**src/rtl/cipher_stream_core.sv**
```systemverilog
// Streaming modular subtraction cipher: registered key, operand stage, result
// stage feeding a small output FIFO, with saturating ok/error pop counters.
module cipher_stream_core #(
   parameter int                DATA_W     = 8,
   parameter int                MOD_P      = 227,
   parameter logic [DATA_W-1:0] CHAR_LO    = 8'h61,
   parameter logic [DATA_W-1:0] CHAR_HI    = 8'h7A,
   parameter int                FIFO_DEPTH = 4,
   parameter int                CNT_W      = 16
) (
   input  logic              clk,
   input  logic              rst_n,
   input  logic              key_load,
   input  logic [DATA_W-1:0] key_in,
   input  logic              in_valid,
   output logic              in_ready,
   input  logic [1:0]        in_mode,
   input  logic [DATA_W-1:0] in_data,
   output logic              out_valid,
   input  logic              out_ready,
   output logic [DATA_W-1:0] out_data,
   output logic              out_err,
   output logic [CNT_W-1:0]  ok_count,
   output logic [CNT_W-1:0]  err_count,
   input  logic              cnt_clr
);

   localparam int                PW      = (FIFO_DEPTH > 1) ? $clog2(FIFO_DEPTH) : 1;
   localparam int                CW      = PW + 1;
   localparam logic [DATA_W:0]   MOD_C   = (DATA_W+1)'(MOD_P);
   localparam logic [CW:0]       DEPTH_C = (CW+1)'(FIFO_DEPTH);
   localparam logic [CNT_W-1:0]  CNT_MAX = '1;
   localparam logic [1:0]        MODE_ENC = 2'b10;
   localparam logic [1:0]        MODE_DEC = 2'b01;

   function automatic logic [DATA_W-1:0] mod_sub(input logic [DATA_W-1:0] a,
                                                 input logic [DATA_W-1:0] b);
      logic signed [DATA_W:0] d;
      d = $signed({1'b0, a}) - $signed({1'b0, b});
      if (d < 0)
         d = d + $signed(MOD_C);
      return d[DATA_W-1:0];
   endfunction

   function automatic logic [DATA_W-1:0] mod_add(input logic [DATA_W-1:0] a,
                                                 input logic [DATA_W-1:0] b);
      logic [DATA_W:0] s;
      s = {1'b0, a} + {1'b0, b};
      if (s >= MOD_C)
         s = s - MOD_C;
      return s[DATA_W-1:0];
   endfunction

   function automatic logic [DATA_W-1:0] key_reduce(input logic [DATA_W-1:0] k);
      // MOD_P exceeds half the key range, so one conditional subtract suffices.
      return ({1'b0, k} >= MOD_C) ? DATA_W'({1'b0, k} - MOD_C) : k;
   endfunction

   function automatic logic [CNT_W-1:0] sat_inc(input logic [CNT_W-1:0] c);
      return (c == CNT_MAX) ? c : c + CNT_W'(1);
   endfunction

   logic [DATA_W-1:0] k_red;
   logic              vld_p1;
   logic [DATA_W-1:0] data_p1;
   logic [DATA_W-1:0] key_p1;
   logic [1:0]        mode_p1;
   logic              err_p2;
   logic [DATA_W-1:0] res_p2;
   logic [DATA_W:0]   mem [FIFO_DEPTH];
   logic [PW-1:0]     wr_ptr;
   logic [PW-1:0]     rd_ptr;
   logic [CW-1:0]     fifo_count;
   logic [CW:0]       occ;
   logic [DATA_W:0]   head;
   logic              accept;
   logic              push;
   logic              pop;

   assign occ      = {1'b0, fifo_count} + {{CW{1'b0}}, vld_p1};
   assign in_ready = (occ < DEPTH_C);
   assign accept   = in_valid & in_ready;
   assign push     = vld_p1;
   assign pop      = out_valid & out_ready;

   always_ff @(posedge clk or negedge rst_n) begin
      if (!rst_n)
         k_red <= '0;
      else if (key_load)
         k_red <= key_reduce(key_in);
   end

   // ---- stage 1: operand capture ----
   always_ff @(posedge clk or negedge rst_n) begin
      if (!rst_n)
         vld_p1 <= 1'b0;
      else
         vld_p1 <= accept;
   end

   always_ff @(posedge clk) begin
      if (accept) begin
         data_p1 <= in_data;
         key_p1  <= k_red;
         mode_p1 <= in_mode;
      end
   end

   // ---- stage 2: legality check and modular arithmetic ----
   always_comb begin
      err_p2 = 1'b1;
      res_p2 = '0;
      case (mode_p1)
         MODE_ENC: begin
            if (data_p1 >= CHAR_LO && data_p1 <= CHAR_HI) begin
               err_p2 = 1'b0;
               res_p2 = mod_sub(data_p1, key_p1);
            end
         end
         MODE_DEC: begin
            if ({1'b0, data_p1} < MOD_C) begin
               err_p2 = 1'b0;
               res_p2 = mod_add(data_p1, key_p1);
            end
         end
         default: ;
      endcase
   end

   // ---- output FIFO ----
   always_ff @(posedge clk) begin
      if (push)
         mem[wr_ptr] <= {err_p2, res_p2};
   end

   always_ff @(posedge clk or negedge rst_n) begin
      if (!rst_n) begin
         wr_ptr     <= '0;
         rd_ptr     <= '0;
         fifo_count <= '0;
      end else begin
         if (push)
            wr_ptr <= wr_ptr + PW'(1);
         if (pop)
            rd_ptr <= rd_ptr + PW'(1);
         case ({push, pop})
            2'b10:   fifo_count <= fifo_count + CW'(1);
            2'b01:   fifo_count <= fifo_count - CW'(1);
            default: fifo_count <= fifo_count;
         endcase
      end
   end

   assign head      = mem[rd_ptr];
   assign out_valid = (fifo_count != '0);
   assign out_data  = out_valid ? head[DATA_W-1:0] : '0;
   assign out_err   = out_valid & head[DATA_W];

   always_ff @(posedge clk or negedge rst_n) begin
      if (!rst_n) begin
         ok_count  <= '0;
         err_count <= '0;
      end else if (cnt_clr) begin
         ok_count  <= '0;
         err_count <= '0;
      end else if (pop) begin
         if (out_err)
            err_count <= sat_inc(err_count);
         else
            ok_count  <= sat_inc(ok_count);
      end
   end

endmodule

```
**config.mk**
```make
export PLATFORM = asap7
export DESIGN_NAME = cipher_stream_core
export DESIGN_NICKNAME = d
export VERILOG_FILES = /design/src/rtl/cipher_stream_core.sv
export SDC_FILE = /design/constraint.sdc
export NUM_CORES = 1
export LEC_CHECK = 0
export ABC_AREA = 1
export CAP_MARGIN = 20
export CORE_MARGIN = 0.75
export CORE_UTILIZATION = 50
export CORNER = BC
export DETAILED_ROUTE_END_ITERATION = 16
export DONT_BUFFER_PORTS = 1
export GPL_TIMING_DRIVEN = 1
export PLACE_DENSITY_LB_ADDON = 0.15
export SETUP_SLACK_MARGIN = 50.0
export SLEW_MARGIN = 20
export SYNTH_ARGS = -nofsm -noshare
export SYNTH_HDL_FRONTEND = slang
export SYNTH_SLANG_ARGS = --single-unit
```
**constraint.sdc**
```tcl
# times in ps, capacitances in fF
create_clock -name clk -period 400 [get_ports clk]
set_clock_uncertainty 15 [all_clocks]
set_input_delay 20 -clock clk [delete_from_list [all_inputs] [get_ports clk]]
set_output_delay 20 -clock clk [all_outputs]
set_load 2 [all_outputs]
```
Word-level counts from Yosys, hierarchy flattened
Memories as Yosys holds them, arrays and structs flattened. Index checks and enable logic that the tools add are counted.

Logic and storage cells: 70. Output and inout port bits: 43. Input port bits: 24. Register bits: 66. Memories kept: 1. Bits in writable memories: 36.

Memory list: mem (depth 4, width 9, rd ports 1, clocked after memory_dff 0, write ports 1, line 70) `logic [DATA_W:0] mem [FIFO_DEPTH];`.

Order comparisons: 7. Add/sub/neg operators: 12. Mux-type cells: 21. Bitwise gates (word level): 3. Reduce and logical (&&, ||, !) cells: 7. Equality and inequality tests: 9.

Operators by type and width (count): two-way mux 16 bit (8); two-way mux 8 bit (6); adder 16 x 1 -> 16 bit (second input constant) (2); == test 16 bit (second input constant) (2); one-hot mux 8 bit (2 select lines) (1); subtractor 8 bit (second input constant) (2); adder 8 x 8 -> 9 bit (1); >= comparator 9 x 8 -> 1 bit (second input constant) (1); < comparator 9 x 1 -> 1 bit (second input constant) (1); subtractor 8 x 8 -> 9 bit (1); adder 8 x 6 -> 8 bit (second input constant) (1); >= comparator 8 x 7 -> 1 bit (second input constant) (1); >= comparator 8 bit (second input constant) (1); less-or-equal comparator 8 x 7 -> 1 bit (second input constant) (1); < comparator 8 bit (second input constant) (1); one-hot mux 3 bit (2 select lines) (1); AND reduction 3 bit (2); nonzero test 2 bit (3); adder 2 x 1 -> 2 bit (second input constant) (2); adder 3 x 1 -> 4 bit (1); == test 2 x 1 -> 1 bit (second input constant) (2); == test 2 bit (second input constant) (2); < comparator 4 x 3 -> 1 bit (second input constant) (1); two-way mux 1 bit (4); other kinds (8) (11).

Logic depth before layout (Yosys ltp)
Gate-level depths: netlist (run 1).

Depth in word-level cells: 5. Mapped depth: 16. Mapped depth without buffers: 15.

Worst setup path after synthesis (run 1)
OpenSTA, ideal clock, no wires.

Path type: register to register. From: register data_p1[0]. To: memory mem[3][0] (netlist name). Cell stages (with the launch flop): 17. Arrival time: 290.0 ps. Setup time: 11.7 ps. Path slack: 83.3 ps. Data required time: 373.3 ps. Period minus slack after synthesis: 316.7 ps. Buffers on the path: 1. Cells stage by stage: DFFHQNx1 BUFx3 NOR2x1 INVx1 FAx1 INVx1 MAJx2 OAI21x1 XOR2x1 INVx3 NAND2x2 NAND2x2 OAI21x1 NAND2x2 AND2x2 AOI21x1 AOI21x1.

Word-level cells in the longest chain between the ends: 5. Elaborated cells between the ends (all ways): 15. Those cells by class: 4 x add/sub; 5 x order compare; 5 x mux; 1 x reduce/logical.

Ends and longest elaborated chain: start, declared (line 65) `logic [DATA_W-1:0] data_p1;`; start signal, assigned (line 103) `data_p1 <= in_data;`; adder 8 x 8 -> 9 bit or subtractor 8 x 8 -> 9 bit (tied branches) (line 48, 39); subtractor 8 bit (tied with other cells) (line 50) `s = s - MOD_C;`; two-way mux 8 bit (on tied branches) (line 49, 40); two-way mux 8 bit (on tied branches) (line 121, 115); one-hot mux 8 bit (2 select lines) (*) (line 113) `case (mode_p1)`; end, declared (line 70).

Every way passes the cells marked *; elsewhere a longest branch is shown, timed or not.

Worst setup path after layout (run 1)
From: register data_p1[0]. To: memory mem[3][3] (netlist name).

The elaborated chain is that of the path after synthesis.

==> flow_summary.ini, run 1 <==
[pwr]
internal_power_mw = 1.46
p_seq_share_pct = 25.0
combPwrFrac_pct = 67.5
cellLeakagePower_nw = 57.6
p_per_area_nw_per_um2 = 26200
p_clk_share_pct = 7.5
p_switching_mw = 1.33
ir_drop_v = 0.00731
p_total_mw = 2.79
switching_share_pct = 47.8

[logic_synthesis]
yosys_warnings = 1
ys_ff_latch = 102
synthCells = 757
avgSynthCellArea_sq_um = 0.125
synthesis.area_sq_um = 94.5
synthTopCellsByCount = 105 x INVx1, 85 x NOR2x1, 81 x AOI21x1, 79 x AO21x1, 60 x NAND2x1
synthTopCellsByArea = DFFASRHQNx1 19%, DFFHQNx1 17%, AOI21x1 10%, NOR2x1 7.9%, AO21x1 7.3%
synth_top_area_share_pct = 19.3
synth-main-ff-cell = DFFHQNx1
async_reset_ff_share_pct = 47.1
seq_area_frac_synth_pct = 35.9
yosys.cell_count.top_type = INVx1
synth_top_area_cell = DFFASRHQNx1
ys_types = 39

[drt]
first_pass_iters = 4
drt_wl_total_um = 1720
wire_per_inst_um = 1.73
antenna_left = 0
via_per_inst = 6.53
num_vias = 6496
drt_iter0_drc = 163
drcViolationCount = 0

[placement]
port_buffers = 0
gp_congestion = 0.560
dp_slack_ps = 67.1
dp.final_hpwl_um = 1210
dpl-instance-area_sq_um = 97.3

[floorplanning]
start_util_pct = 51.0
core_region_area_sq_um = 185
die_w_um = 15.2
ios = 67
row_count = 50
dieArea_sq_um = 232
die_h_um = 15.2

[global_route]
globalRouteOverflowTotal = 0
grt_pass1_wl_um = 2920
grtUsageTotal_pct = 9.68
grt_max_degree = 38
grt_pass1_vias = 6322

[clock_tree]
cts_resized = 0
clockBufferDepth = 2
clock_latency_ps = 51
cts.sinks = 102
cts-root-buf = BUFx4
htreeDepth = 3
numCtsBuffers = 9
clkSlewWorstSetupHoldPaths_ps = 24
cts_setup_buffers = 0
cts_tree = built
postCtsHoldBufs = 100

[timing]
worst_slack_ps = 66.5
setup_viol = 0
slew_headroom_pct = 60.5
rsz0062_at_grt = false
maxSlewViolCount = 0
max_slew.worst_pin.slew_ps = 126
min_period_over_period_pct = 83.4
finalSetupTns_ps = 0
hold_viol = 0
period_needed_ps = 334
fmax_ghz = 3.00

[final_layout]
design_area_sq_um = 106
n_antenna_cell = 0
layout.nets = 916
fillCellCount = 1006
drive_gt1_share_pct = 27.7
final_util_pct = 57.5
synthToLayoutAreaGrowth_pct = 12.7

[worst_setup_path]
path_max_fanout = 8
start_kind = flop
critPathKind = flop to flop
worst_ep_arrival_time_ps = 356
cp.required_ps = 423
ff2ff_path_depth = 14
cp-end-kind = flop

[job]
maxCapViolations = 0

[worst_hold_path]
holdPathStages = 5
hold_path_class = input pin to flop

[status]
run_status = finished, final reports clean
-- power groups by stage --
stage / registers (mW) / logic, mW / clock network (mW)
floorplan: 0.660 / 1.78 / 0
global placement: 0.710 / 1.82 / 0
detailed placement: 0.713 / 1.83 / 0
CTS: 0.699 / 1.89 / 0.212
global route: 0.709 / 1.98 / 0.224
finish: 0.699 / 1.88 / 0.210
-- layout make-up --
type                       count  area (sq um)  area share, %
sequential                   102          33.9           31.9
timing repair buffer         105          7.71           7.24
tap                          100          2.92           2.74
tie                           48          2.10           1.97
clock inverter                 4         0.554          0.520
inverter                     112          5.04           4.74
clock buffer                  12          1.22           1.15
multi-input combinational    512          53.0           49.8
-- worst max-delay path, cell delays in order, from the launching register on --
cell and delay (ps):
DFFHQNx1 62, NOR2x1 20, INVx1 17, FAx1 16, INVx1 15, MAJx2 20, OAI21x1 12, AOI21x1 18
XOR2x2 31, NAND2x1 8, OAI21x1 31, NOR2x1 15, NOR2x1 11, AOI21x1 15, AOI21x1 13
-- through the flow --
| stage | std cells | hold WS, ps |
|---|---|---|
| finish | 995 | 1.46 |
| global route | 995 | 0.419 |
| CTS | 994 | 0.177 |
| detailed placement | 878 | -11.3 |
| global placement | 878 | -11.1 |
| floorplan | 804 | -11.9 |
-- state kept, by name (all words and copies together), names as in the netlist --
| register | flops |
|---|---|
| mem | 36 |
| err_count | 16 |
| ok_count | 16 |
| data_p1 | 8 |
| k_red | 8 |
| key_p1 | 8 |
| fifo_count | 3 |
| mode_p1 | 2 |
| rd_ptr | 2 |
| wr_ptr | 2 |
| push | 1 |
-- per-layer routing --
metal | GRT usage, % | share of wire [%] | routed length (um)
M7 | 0 | 0 | 0
M6 | 0 | 0 | 0
M5 | 2.80 | 3.0 | 52
M4 | 1.65 | 5.7 | 98
M3 | 20.2 | 51 | 883
M2 | 22.3 | 40 | 690
-- final timing paths --
kind	from	to	slack (ps)
max in group asynchronous	rst_n	k_red[3]	335
worst max-delay path	data_p1[0]	mem[3][3]	66
worst min register to register	err_count[11]	err_count[11]	24
min in group asynchronous	rst_n	ok_count[13]	8
worst min-delay path	in_data[5]	data_p1[5]	1
worst max register to register	data_p1[0]	mem[3][3]	66
-- cell usage in the layout (no fill, tap or decap), types with 5 or more instances in the layout --
cell	instances
NAND2x1	60
NAND2x2	6
AND2x2	49
NOR2x1	85
BUFx2	102
XOR2x2	28
OAI21x1	28
AOI21x1	81
OR2x2	6
INVx1	105
AO21x1	79
INVx3	5
DFFHQNx1	54
AND3x1	32
OA21x2	19
TIEHIx1	48
DFFASRHQNx1	48
XNOR2x2	6
BUFx4	9
NAND3x1	6
-- cells by family after synthesis --
family	count (synthesis)	share of synthesized area, %
fa+ha+maj	6	0.988
other cells	1	0.0463
simple gates	256	25.0
flops	102	35.9
xor+xnor	36	6.14
compound gates	214	24.0
buf+inv	142	7.96
Note: power is estimated with default switching activity, not from simulation.
==> inputs of run 2 (changes only) <==
==> constraint.sdc (replaced) <==
# times in ps, capacitances in fF
create_clock -name clk -period 325 [get_ports clk]
set_clock_uncertainty 15 [all_clocks]
set_input_delay 16.25 -clock clk [delete_from_list [all_inputs] [get_ports clk]]
set_output_delay 16.25 -clock clk [all_outputs]
set_load 2 [all_outputs]
==> flow_summary.ini, run 2 (synthesis results as in run 1) <==
[status]
run_status = finished, final reports clean

[timing]
finalSetupTns_ps = 0
min_period_over_period_pct = 92.4
rsz0062_at_grt = true
hold_viol = 0
fmax_ghz = 3.33
maxSlewViolCount = 0
slew_headroom_pct = 65.3
max_slew.worst_pin.slew_ps = 111
period_needed_ps = 300
setup_viol = 0

[pwr]
p_per_area_nw_per_um2 = 33600
ir_drop_v = 0.00942
cellLeakagePower_nw = 62.7

[final_layout]
drive_gt1_share_pct = 32.8
largest_register_ff_count = 36
mostFrequentLayoutCell = BUFx2
synthToLayoutAreaGrowth_pct = 18.2
final_cell_mix = 110 x BUFx2, 100 x INVx1, 82 x NOR2x1
regMostFlops = mem
top_regs = mem: 36 flops, err_count: 16 flops, ok_count: 16 flops
final_cells = 1044
layout.nets = 965
n_antenna_cell = 0

[floorplanning]
start_util_pct = 51.0
die_h_um = 15.2
ios = 67
core_region_area_sq_um = 185
die_w_um = 15.2
dieArea_sq_um = 232
row_count = 50

[clock_tree]
cts_tree = built
cts.sinks = 102
clkSlewWorstSetupHoldPaths_ps = 23
numCtsBuffers = 9
htreeDepth = 3
clock_latency_ps = 51
clockBufferDepth = 2
cts-root-buf = BUFx4

[drt]
wire_per_inst_um = 1.76
route.m4.wl_um = 140
drt_iter0_drc = 169
route.m3.wl_um = 952
num_vias = 6775
drt_wl_total_um = 1840
antenna_left = 0
first_pass_iters = 4
via_per_inst = 6.49
drcViolationCount = 0
wl_m2_um = 711

[global_route]
grt_max_degree = 34
grtUsageTotal_pct = 10.1
globalRouteOverflowTotal = 0
grt_pass1_vias = 6563
grt_pass1_wl_um = 3050

[worst_setup_path]
start_kind = flop
worst_ep_arrival_time_ps = 325
path_max_fanout = 5
cp.required_ps = 349
critPathKind = flop to flop
cp-end-kind = flop

[placement]
dp.cells = 892
gp_congestion = 0.593
dp.final_hpwl_um = 1300
port_buffers = 0

[worst_hold_path]
hold_path_class = input pin to asynchronous set/reset pin

[job]
maxCapViolations = 0
-- run 2: changes by cell type in the layout (fill, tap and decap cells not counted), sizes merged --
cell / delta
BUF: +50
CKINVDC: -1
-- run 2: what timing repair did --
item                       in CTS  in global routing
pin swaps                      24                 19
setup buffers                  17                 10
resized for setup               5                  9
gates cloned                    1                  0
hold endpoints to repair      109                  0
setup endpoints to repair      57                 55
hold buffers                  108                  0
-- run 2: final timing paths --
| path | start | end | slack, ps | depth (start not counted) |
|---|---|---|---|---|
| hold / removal | rst_n | err_count[12] | 3 | 5 |
| min in group clk | in_valid | key_p1[6] | 3 | 3 |
| setup reg to reg | data_p1[0] | mem[3][6] | 25 | 14 |
| max in group asynchronous | rst_n | k_red[0] | 256 | 5 |
| hold reg to reg | err_count[11] | err_count[11] | 23 | 1 |
| setup / recovery | data_p1[0] | mem[3][6] | 25 | 14 |
-- run 2: critical path: stages, from the launching register on --
cell,delay [ps]
DFFHQNx1,47
NOR2x2,11
INVx2,8
FAx1,15
INVx1,13
MAJx2,23
OAI21x1,15
AOI21x1,14
BUFx3,16
XOR2x2,23
NOR2x1,11
AOI21x1,20
OA21x2,23
AOI21x1,17
AOI21x1,12
-- run 2: cell type report --
type / instances / area, sq um
clock buffer: 13 / 1.65
inverter: 112 / 5.15
fill: 968 / 73.5
clock inverter: 3 / 0.292
tie: 48 / 2.10
multi-input combinational: 512 / 53.5
timing repair buffer: 154 / 12.2
sequential: 102 / 33.9
tap: 100 / 2.92
-- run 2: per-stage QoR --
stage / power (mW) / util [%] / instance area [sq um] / hold slack, ps / setup WS, ps
final: 3.75 / 60.3 / 112 / 2.60 / 24.7
after global routing: 3.90 / 60.3 / 112 / 1.49 / 12.9
after CTS: 3.71 / 59.6 / 110 / 0.216 / 21.9
after detailed placement: 3.20 / 53.3 / 98.7 / -14.7 / 19.8
after global placement: 3.19 / 53.3 / 98.7 / -14.7 / 24.1
after floorplan: 3.01 / - / 96.6 / -15.7 / 17.2
-- run 2: routing by layer --
layer	part of all wire [%]	global-route usage, %
M6	0	0
M5	1.9	1.90
M3	52	21.8
M2	39	22.5
M7	0	0
M4	7.6	2.48
-- run 2: report_power, final --
part	switching [mW]	leakage (nW)	internal, mW
Clock	0.166	1.58	0.133
Combinational	1.43	47.9	1.20
Sequential	0.142	13.2	0.688
Total	1.74	62.7	2.02
==> inputs of run 3 (changes only) <==
==> constraint.sdc (replaced) <==
# times in ps, capacitances in fF
create_clock -name clk -period 325 [get_ports clk]
set_clock_uncertainty 15 [all_clocks]
set_input_delay 32.5 -clock clk [delete_from_list [all_inputs] [get_ports clk]]
set_output_delay 32.5 -clock clk [all_outputs]
set_load 2 [all_outputs]
==> flow_summary.ini, run 3 (synthesis results as in run 1) <==
[status]
run_status = finished, final reports clean

[floorplanning]
row_count = 50
start_util_pct = 51.0
die_h_um = 15.2
ios = 67
dieArea_sq_um = 232
core_region_area_sq_um = 185
die_w_um = 15.2

[global_route]
grt_pass1_wl_um = 2940
grt_pass1_vias = 6320
grt_max_degree = 49
globalRouteOverflowTotal = 0
grtUsageTotal_pct = 9.71

[pwr]
ir_drop_v = 0.00942
p_per_area_nw_per_um2 = 34000
cellLeakagePower_nw = 61.1

[worst_setup_path]
start_kind = flop
ff2ff_path_depth = 14
cp-end-kind = flop
r2r_slack_ps = 25
path_buf_inv = 3
cp_top_family = compound AO/OA/AOI/OAI gates
cp_common_cell = AOI21x1
cp.required_ps = 349
crit_path_cell_trace = NOR2x2 > INVx2 > FAx1 > INVx1 > MAJx2 > OAI21x1 > AOI21x1 > BUFx3 > XOR2x2 > NOR2x1 > AOI21x1 > OA21x2 > AOI21x1 > AOI21x1
crit_slowest_cell = DFFHQNx1
worst_ep_arrival_time_ps = 324
path_max_fanout = 5
critPathKind = flop to flop
r2r_start = data_p1[0]
max_stage_delay_ps = 47
rr_endpoint = mem[3][6]

[timing]
setup_viol = 0
min_period_over_period_pct = 92.2
fmax_ghz = 3.34
hold-worst-slack_ps = 2.57
finalSetupTns_ps = 0
slew_headroom_pct = 48.2
hold_viol = 0
rsz0062_at_grt = true
period_needed_ps = 300
max_slew.worst_pin.slew_ps = 166
maxSlewViolCount = 0

[placement]
port_buffers = 0
gp_congestion = 0.593
dp.final_hpwl_um = 1300

[worst_hold_path]
min_delay_worst_endpoint = err_count[14]
holdPathStages = 3
hold_path_class = input pin to flop
hp-start = cnt_clr

[drt]
num_vias = 6560
drt_wl_total_um = 1780
drcViolationCount = 0
antenna_left = 0
wire_per_inst_um = 1.76
drt_iter0_drc = 145
first_pass_iters = 3
via_per_inst = 6.50

[final_layout]
synthToLayoutAreaGrowth_pct = 15.5
n_antenna_cell = 0
regMostFlops = mem
final_util_pct = 58.9
drive_gt1_share_pct = 30.3
layout.nets = 930
final_cell_mix = 100 x INVx1, 82 x NOR2x1, 81 x AOI21x1
fillCellCount = 984
mostFrequentLayoutCell = INVx1
largest_register_ff_count = 36
top_regs = mem: 36 flops, err_count: 16 flops, ok_count: 16 flops

[clock_tree]
cts.sinks = 102
cts_tree = built
clockBufferDepth = 2
numCtsBuffers = 9
clock_latency_ps = 51
cts-root-buf = BUFx4
htreeDepth = 3
clkSlewWorstSetupHoldPaths_ps = 23

[job]
maxCapViolations = 0
## run 3: changes by cell type in the layout (fill, tap and decap cells not counted)
cell	previous run	this run
BUFx2	110	75
## run 3: worst max path at each step
stage / from / endpoint / cells past startpoint
after floorplan: data_p1[0] / mem[0][3] / 16
after global placement: data_p1[3] / mem[0][0] / 11
after detailed placement: key_p1[0] / mem[0][2] / 15
after CTS: key_p1[0] / mem[3][0] / 15
after global routing: key_p1[0] / mem[3][4] / 14
final: data_p1[0] / mem[3][6] / 14
## run 3: layout make-up
class | count | area, sq um | area share, %
clock buffers | 13 | 1.65 | 1.51
clock inverters | 3 | 0.292 | 0.267
inverters | 112 | 5.15 | 4.72
multi-input cells | 512 | 53.5 | 49.0
flip-flops and latches | 102 | 33.9 | 31.1
well taps | 100 | 2.92 | 2.67
tie cells | 48 | 2.10 | 1.92
repair buffers | 119 | 9.62 | 8.82
## run 3: worst register-to-register path, delay by kind of cell, from the launching register on
kind	cells	stage delay, ps
AOI/OAI and AO/OA	6	106
xor gates and xnor gates	1	23
buffers and inverters	3	38
and+or+nand+nor	2	23
adders and majority gates	2	38
DFF	1	47
## run 3: per-layer routing
layer  track usage (%)  up-vias  routed length [um]
M1                   -     2655                   -
M2                21.7     3602                 683
M3                20.7      259                 908
M4                2.52       44                 141
M5                2.12        0                  41
M6                   0        0                   0
M7                   0        -                   0
## run 3: power breakdown
group / switching, mW / internal, mW
Sequential: 0.141 / 0.688
Clock: 0.165 / 0.133
Combinational: 1.42 / 1.17
## run 3: repair_timing
item | in CTS | in global routing
endpoints found under the setup margin | 57 | 56
endpoints found under the hold margin | 88 | 1
hold buffers | 72 | 1
gates cloned | 1 | 0
pin swaps | 24 | 19
setup buffers | 17 | 10
resized for setup | 5 | 9
## run 3: metrics by stage
step / worst slack, ps / power [mW] / instance area (sq um) / instances
after global placement: 24.1 / 3.19 / 98.7 / 892
after floorplan: 17.2 / 3.01 / 96.6 / 804
after detailed placement: 19.8 / 3.20 / 98.7 / 892
final: 25.2 / 3.71 / 109 / 1009
after CTS: 21.9 / 3.68 / 108 / 998
after global routing: 13.2 / 3.86 / 109 / 1009
